### src/rtl/shake_pkg.sv
// Shared types and constants for the SHAKE core's Keccak-f[1600] sequencing logic.
package shake_pkg;

  typedef enum logic [1:0] {
    IDLE    = 2'd0,
    PERMUTE = 2'd1,
    SQUEEZE = 2'd2
  } perm_state_t;

  localparam int unsigned KECCAK_ROUNDS = 24;
  localparam int unsigned ROUND_IDX_W   = $clog2(KECCAK_ROUNDS);

endpackage

### src/rtl/keccak_round_counter.sv
// Round-index counter for one Keccak-f permutation; advances ROUNDS_PER_CYCLE per step
// and wraps to zero after the final step.
module keccak_round_counter #(
  parameter  int unsigned NUM_ROUNDS       = 24,
  parameter  int unsigned ROUNDS_PER_CYCLE = 1,
  localparam int unsigned RW               = $clog2(NUM_ROUNDS)
) (
  input  logic          clk,
  input  logic          rst,
  input  logic          i_clear,
  input  logic          i_step,
  output logic [RW-1:0] o_count,
  output logic          o_last_step
);

  localparam logic [RW-1:0] LAST_IDX = RW'(NUM_ROUNDS - ROUNDS_PER_CYCLE);
  localparam logic [RW-1:0] STEP     = RW'(ROUNDS_PER_CYCLE);

  logic [RW-1:0] r_count;

  always_ff @(posedge clk or posedge rst) begin
    if (rst) begin
      r_count <= '0;
    end else if (i_clear) begin
      r_count <= '0;
    end else if (i_step) begin
      r_count <= o_last_step ? '0 : r_count + STEP;
    end
  end

  assign o_count     = r_count;
  assign o_last_step = (r_count == LAST_IDX);

endmodule

### src/rtl/keccak_perm_ctrl.sv
// Absorb/permute/squeeze sequencer for the Keccak-f[1600] state datapath.
// Datapath strobes are decoded combinationally from the state and message registers.
module keccak_perm_ctrl
  import shake_pkg::*;
#(
  parameter  int unsigned NUM_ROUNDS       = KECCAK_ROUNDS,
  parameter  int unsigned ROUNDS_PER_CYCLE = 1,
  parameter  int unsigned OUT_BLK_W        = 16,
  localparam int unsigned RW               = $clog2(NUM_ROUNDS)
) (
  input  logic                 clk,
  input  logic                 rst,
  input  logic                 i_input_buffer_ready,
  input  logic                 i_last_block_in_buffer,
  input  logic [OUT_BLK_W-1:0] i_out_blocks,
  input  logic                 i_output_buffer_empty,
  output logic                 o_absorb_enable,
  output logic                 o_state_clear,
  output logic                 o_buffer_consumed,
  output logic                 o_round_enable,
  output logic [RW-1:0]        o_round_index,
  output logic                 o_output_buffer_wr,
  output logic                 o_busy,
  output logic                 o_done
);

  if (NUM_ROUNDS % ROUNDS_PER_CYCLE != 0) begin : g_bad_rounds_per_cycle
    $fatal(1, "keccak_perm_ctrl: ROUNDS_PER_CYCLE must divide NUM_ROUNDS");
  end

  perm_state_t          r_state;
  perm_state_t          w_next_state;
  logic                 r_first_q;
  logic                 r_last_q;
  logic [OUT_BLK_W-1:0] r_blocks_left;

  logic                 w_absorb;
  logic                 w_state_clear;
  logic                 w_consumed;
  logic                 w_round_en;
  logic [RW-1:0]        w_round_index;
  logic                 w_wr;
  logic                 w_done;
  logic                 w_cnt_clear;
  logic                 w_cnt_step;
  logic [RW-1:0]        w_count;
  logic                 w_last_step;

  keccak_round_counter #(
    .NUM_ROUNDS      (NUM_ROUNDS),
    .ROUNDS_PER_CYCLE(ROUNDS_PER_CYCLE)
  ) u_round_counter (
    .clk        (clk),
    .rst        (rst),
    .i_clear    (w_cnt_clear),
    .i_step     (w_cnt_step),
    .o_count    (w_count),
    .o_last_step(w_last_step)
  );

  // Next-state and strobe decode; strobes are forced low while reset is held.
  always_comb begin
    w_next_state  = r_state;
    w_absorb      = 1'b0;
    w_state_clear = 1'b0;
    w_consumed    = 1'b0;
    w_round_en    = 1'b0;
    w_round_index = '0;
    w_wr          = 1'b0;
    w_done        = 1'b0;
    w_cnt_clear   = 1'b0;
    w_cnt_step    = 1'b0;
    unique case (r_state)
      IDLE: begin
        if (i_input_buffer_ready && !rst) begin
          w_absorb      = 1'b1;
          w_state_clear = r_first_q;
          w_consumed    = 1'b1;
          w_cnt_clear   = 1'b1;
          w_next_state  = PERMUTE;
        end
      end
      PERMUTE: begin
        w_round_en    = 1'b1;
        w_round_index = w_count;
        w_cnt_step    = 1'b1;
        if (w_last_step) begin
          w_next_state = r_last_q ? SQUEEZE : IDLE;
        end
      end
      SQUEEZE: begin
        if (i_output_buffer_empty) begin
          w_wr = 1'b1;
          if (r_blocks_left == OUT_BLK_W'(1)) begin
            w_done       = 1'b1;
            w_next_state = IDLE;
          end else begin
            w_next_state = PERMUTE;
          end
        end
      end
      default: w_next_state = IDLE;
    endcase
  end

  // State and per-message registers.
  always_ff @(posedge clk or posedge rst) begin
    if (rst) begin
      r_state       <= IDLE;
      r_first_q     <= 1'b1;
      r_last_q      <= 1'b0;
      r_blocks_left <= '0;
    end else begin
      r_state <= w_next_state;
      if (w_absorb) begin
        r_last_q <= i_last_block_in_buffer;
        if (r_first_q) begin
          r_blocks_left <= (i_out_blocks == '0) ? OUT_BLK_W'(1) : i_out_blocks;
          r_first_q     <= 1'b0;
        end
      end
      if (w_wr) begin
        if (r_blocks_left != '0) begin
          r_blocks_left <= r_blocks_left - OUT_BLK_W'(1);
        end
        if (w_done) begin
          r_first_q <= 1'b1;
          r_last_q  <= 1'b0;
        end
      end
    end
  end

  assign o_absorb_enable    = w_absorb;
  assign o_state_clear      = w_state_clear;
  assign o_buffer_consumed  = w_consumed;
  assign o_round_enable     = w_round_en;
  assign o_round_index      = w_round_index;
  assign o_output_buffer_wr = w_wr;
  assign o_done             = w_done;
  assign o_busy             = (r_state != IDLE);

endmodule

### config.mk
export PLATFORM = ihp-sg13g2
export DESIGN_NAME = keccak_perm_ctrl
export DESIGN_NICKNAME = d
export VERILOG_FILES = /design/src/rtl/shake_pkg.sv /design/src/rtl/keccak_round_counter.sv /design/src/rtl/keccak_perm_ctrl.sv
export SDC_FILE = /design/constraint.sdc
export NUM_CORES = 1
export LEC_CHECK = 0
export ABC_AREA = 1
export ABC_CLOCK_PERIOD_IN_PS = 2000
export BUFFER_PORTS_ARGS = -buffer_cell sg13g2_buf_1
export CORE_MARGIN = 20
export CORE_UTILIZATION = 57
export DETAILED_ROUTE_END_ITERATION = 7
export PLACE_DENSITY = 0.82
export SLEW_MARGIN = 5
export SYNTH_ARGS = -nofsm -noshare
export SYNTH_HDL_FRONTEND = slang
export SYNTH_SLANG_ARGS = --single-unit
### constraint.sdc
create_clock -name clk -period 2 [get_ports clk]
set_clock_uncertainty 0.1 [all_clocks]
set_input_delay 0.2 -clock clk [delete_from_list [all_inputs] [get_ports clk]]
set_output_delay 0.2 -clock clk [all_outputs]
set_load 0.02 [all_outputs]
======== Word-level counts from Yosys, hierarchy flattened ========
Index checks and enable logic that the tools add are counted.
word-level totals
  bits in writable memories ............... 0
  output and inout bits ................... 12
  register bits ........................... 25
  bits in latches ......................... 0
  memory bits (read-only) ................. 0
  logic and storage cells ................. 53
  memories kept ........................... 0
operators by class
  add/subtract/negate cells ............... 2
  reduce and logical (&&, ||, !) cells .... 8
  equality and inequality tests ........... 7
  order comparisons ....................... 0
  shift-type cells ........................ 0
  $mul .................................... 0
  div/mod/pow operators ................... 0
  mux-type cells .......................... 31
  bitwise operators ....................... 0
operators by type and width
  kind                     number
  $mux W16                 5
  $mux W5                  4
  $mux W1                  17
  $eq A16 B1 Y1 const B    1
  $logic_not A16 Y1        1
  $reduce_bool A16 Y1      1
  $sub A16 B1 Y16 const B  1
  $mux W2                  4
  $pmux W2 S3              1
  $add A5 B1 Y5 const B    1
  $eq A5 B5 Y1 const B     1
  $ne A2 B2 Y1 const B     2
  $reduce_bool A2 Y1       2
  $reduce_and A3 Y1        1
  $eq A2 B1 Y1 const B     1
  $eq A2 B2 Y1 const B     1
  $logic_not A2 Y1         1
  $ne A2 B1 Y1 const B     1
  $logic_and A1 B1 Y1      1
  $logic_not A1 Y1         1

======== Logic depth before layout (Yosys ltp) ========
  depth in word-level cells ............... 7
  depth in mapped cells ................... 9

======== Hierarchy ========
From an unflattened synthesis, not the netlist that was laid out.
unflattened totals
  cells, all modules ...................... 245
  area total of the unflattened synthesis .. 3,146.1 sq um
modules (own cells, without submodules)
  module                area an instance (sq um)  seq. area each (sq um)  cells an instance  times used
  keccak_perm_ctrl      2,652.6                   979.8                   212                1
  keccak_round_counter  493.5                     244.9                   33                 1

======== Worst setup path after synthesis ========
OpenSTA, ideal clock, no wires.
  path kind ............................... input to register
  from .................................... input rst
  to ...................................... register r_blocks_left[11]
  stages on the path ...................... 8
  data arrival time ....................... 1,345 ps
  slack ................................... 432 ps
  library setup time ...................... 123 ps
  required time ........................... 1,777 ps
  cell sequence ........................... inv_1 -> nand3_1 -> buf_4 -> nor2_2 -> inv_4 -> buf_8 -> a21oi_2 -> a21oi_1
between the ends
  longest elaborated chain between the ends .. 7
ends and longest elaborated chain
  what                                   RTL line                 source
  start: declaration                     keccak_perm_ctrl.sv:12   input logic rst,
  $logic_not A1 Y1 (no source line) (*)  n/a
  $logic_and A1 B1 Y1 (*)                keccak_perm_ctrl.sv:75   if (i_input_buffer_ready && !rst) begin
  $mux W1 (*)                            keccak_perm_ctrl.sv:75
  $mux W1 (*)                            keccak_perm_ctrl.sv:73   unique case (r_state)
  $mux W16 (*)                           keccak_perm_ctrl.sv:115  if (w_absorb) begin
  $mux W16                               keccak_perm_ctrl.sv:123  if (r_blocks_left != '0) begin
  $mux W16 (*)                           keccak_perm_ctrl.sv:122  if (w_wr) begin
  end signal: assignment                 keccak_perm_ctrl.sv:118  r_blocks_left <= (i_out_blocks == '0) ? OUT_BLK_W'(1) : i_out_blocks;
  end signal: assignment                 keccak_perm_ctrl.sv:124  r_blocks_left <= r_blocks_left - OUT_BLK_W'(1);
  end: declaration                       keccak_perm_ctrl.sv:35   logic [OUT_BLK_W-1:0] r_blocks_left;
Mark *: on every way between the ends. The rest lies on a longest branch, timed or not.
A chain may end at the register's enable or synchronous reset.

======== Final worst setup path ========
  from .................................... register r_state[0]
  to ...................................... output o_state_clear
between the ends
  longest elaborated chain between the ends .. 2
ends and longest elaborated chain
  what                      RTL line                 source
  start: declaration        keccak_perm_ctrl.sv:31   perm_state_t r_state;
  start signal: assignment  keccak_perm_ctrl.sv:114  r_state <= w_next_state;
  $logic_not A2 Y1          keccak_perm_ctrl.sv:73
  $mux W1                   keccak_perm_ctrl.sv:73
  end: declaration          keccak_perm_ctrl.sv:18   output logic o_state_clear,
No other way between the ends.

==> impl_metrics.tcl <==
set metrics [dict create \
    hold_viol 0 \
    required_ns 1.70 \
    grt.metal4_usage_pct 0 \
    p_leak_nw 111.1 \
    cp.arrival_ns 1.31 \
    io_pins 33 \
    yosys.area.top_type_share_pct 39.75 \
    synth_commonest_cells "nand2_1 (41), inv_1 (36), nor2_1 (31), dfrbpq_1 (25), nand3_1 (20)" \
    path_class "reg2out" \
    slowest_stage "nand3_1" \
    critical_path.top_delay_family "simple AND/OR/NAND/NOR gates" \
    syn_area_mm2 0.003081 \
    coreArea_mm2 0.004964 \
    postCtsHoldBufs 0 \
    drt_iter0_markers 49 \
    drive_gt1_share_pct 12.06 \
    cp_cell_sequence "nor2_2 > nand3_1 > nor2_2 > buf_1 > buf_1" \
    start_kind "flip-flop" \
    initial_core_util_pct 62.06 \
    diodes 0 \
    grt_antenna_before_repair 0 \
    post_cts_resized 0 \
    stdcell_count 282 \
    fp.dieH_um 113.5 \
    synth_ff_type "dfrbpq_1" \
    drt_first_pass_iters 4 \
    yosysMostFrequentCell "nand2_1" \
    totalWireLength_um 5554 \
    grt_use_metal3_pct 10.18 \
    cts_tree "done" \
    grt_util_metal2_pct 16.65 \
    cts-root-buf "buf_4" \
    dieWidth_um 113.5 \
    hold_path_class "in2reg" \
    path_buf_inv 2 \
    wl_per_cell_um 19.70 \
    taps 0 \
    reg2reg_depth 7 \
    cp_max_fo 8 \
    r2r_start "r_state[1]$_DFFE_PP0P_" \
    rr_endpoint "r_blocks_left[7]$_DFF_PP0_" \
    tightest_slew_ns 0.2864 \
    grt_overflow 0 \
    grt.busiest_layer "Metal2" \
    grt_max_degree 9 \
    drcViolationCount 0 \
    holdPathStages 3 \
    power.density_mw_per_mm2 574.7 \
    ys_seq_elements 25 \
    clockBufferDepth 2 \
    synth_top_area_cell "dfrbpq_1" \
    numCtsBuffers 5 \
    grt_pass1_wl_um 9115 \
    num_vias 1563 \
    drtAntennaViolNets 0 \
    min_period_ns 1.606 \
    slowest_delay_ns 0.26 \
    rsz0062_at_grt "false" \
    synth_fp_nets 260 \
    clk_pin_slew_ns 0.05 \
    row_count 18 \
    grt_pass1_vias 1581 \
    drv_fanout 0 \
    fmax_mhz 622.7 \
    status "finished clean" \
    clock_latency_ns 0.20 \
    whs_endpoint "r_last_q$_DFF_PP0_" \
    dp_hpwl_um 4508 \
    cts_max_level 2 \
    cts_sinks 25 \
    fin_tns_setup_ns 0 \
    postCtsSetupBuffers 0 \
    ir_drop_uv 3080 \
    setup_viol 0 \
    place_inst 274 \
    nNetsFinal 302 \
    period_share_pct 80.30 \
    syn-instance-count 239 \
    portBuffers 32 \
    grt_usage_pct 6.501 \
    synth_area_per_cell_um2 12.89 \
    synth.distinct_cells 26 \
    max-slew-margin-rel_pct 88.58 \
    worstHoldStart "i_last_block_in_buffer" \
    final_core_util_pct 67.87 \
    yosysSeqAreaShare_pct 39.75 \
    slew_viol_final 0 \
    viasPerCell 5.543 \
    endpoint_kind "output pin" \
    gp_congestion 0.5130 \
    dieArea_mm2 0.01289 \
    reg2reg_slack_ns 0.53 \
    area_delta_synth_final_pct 9.364 \
    yosysWarningCount 1 \
    synth.area.top_cells "dfrbpq_1 (40%), nand2_1 (9.7%), nor2_1 (7.3%)" \
    max_cap_violations 0 \
]
-- sequential cells by signal, summed over array words and instances, names as in the netlist --
name and cells:
r_blocks_left 16, r_last_q 1, r_state 2, u_round_counter.o_count 5, r_first_q 1
-- power breakdown --
group	internal [mW]	switching (mW)	total, mW
Combinational	0.255	0.408	0.663
Clock	0.0970	0.113	0.210
Sequential	0.948	0.114	1.06
Total	1.30	0.636	1.94
-- tightest hold or removal path: stages --
cell and delay [ns]:
buf_1 0.05, nand2_1 0.04, a21oi_1 0.05
-- area by class of cell --
| class | count | area [um2] |
|---|---|---|
| fill | 273 | 1595 |
| clock inverter | 3 | 16.33 |
| inverter | 38 | 214.1 |
| multi-input combinational | 170 | 1544 |
| sequential | 25 | 1225 |
| timing repair buffer | 41 | 297.6 |
| clock buffer | 5 | 72.58 |
-- metal layers --
layer	wire, um	vias to the layer above	part of all wire [%]
Metal5	0	-	0
Metal4	72	0	1.3
Metal3	2568	16	46
Metal2	2913	687	52
Metal1	-	860	-
-- cells in the final DEF, fill, tap and decap left out, types with 2 or more instances in the layout --
cell type	netlist	layout
a21oi_1	18	18
nor2b_1	3	3
nor3_2	2	2
xnor2_1	4	4
buf_1	1	41
nor2_2	10	10
nand3_1	20	20
nor2b_2	7	7
a21oi_2	7	7
inv_1	36	39
nand2b_1	2	2
nor4_1	2	2
o21ai_1	8	8
nand2_1	41	41
dfrbpq_1	25	25
nor2_1	31	31
buf_4	3	5
nor3_1	9	9
nand4_1	2	2
-- kinds of logic (layout without fill, tap and decap cells) --
logic type | after synthesis | in the layout | share of synthesized area [%]
flops | 25 | 25 | 39.75
simple gates | 131 | 131 | 36.51
xor+xnor | 4 | 4 | 1.885
compound gates | 35 | 35 | 11.72
buf+inv | 44 | 87 | 10.13
-- per-stage QoR --
step	instance area, um2	total power [mW]	hold slack [ns]	setup slack (ns)
6_report	3369	1.936	0.08084	0.3940
5_1_grt	3369	2.071	0.07879	0.2691
4_1_cts	3369	1.945	0.07309	0.3759
3_5_place_dp	3280	1.737	0.1844	0.4942
3_3_place_gp	3280	1.725	0.1822	0.5522
2_1_floorplan	3081	1.573	0.1614	0.4320
-- how the worst max path moves through the flow --
stage	start	endpoint	slack, ns	depth (start not counted)
after CTS	r_state[0]$_DFFE_PP0P_	o_state_clear	0.38	5
after global routing	r_state[0]$_DFFE_PP0P_	o_state_clear	0.27	5
final	r_state[0]$_DFFE_PP0P_	o_state_clear	0.39	5
after floorplan	rst	r_blocks_left[11]$_DFF_PP0_	0.43	8
after detailed placement	rst	r_blocks_left[14]$_DFF_PP0_	0.49	9
after global placement	rst	o_state_clear	0.55	6
Note: power is estimated with default switching activity, not from simulation.
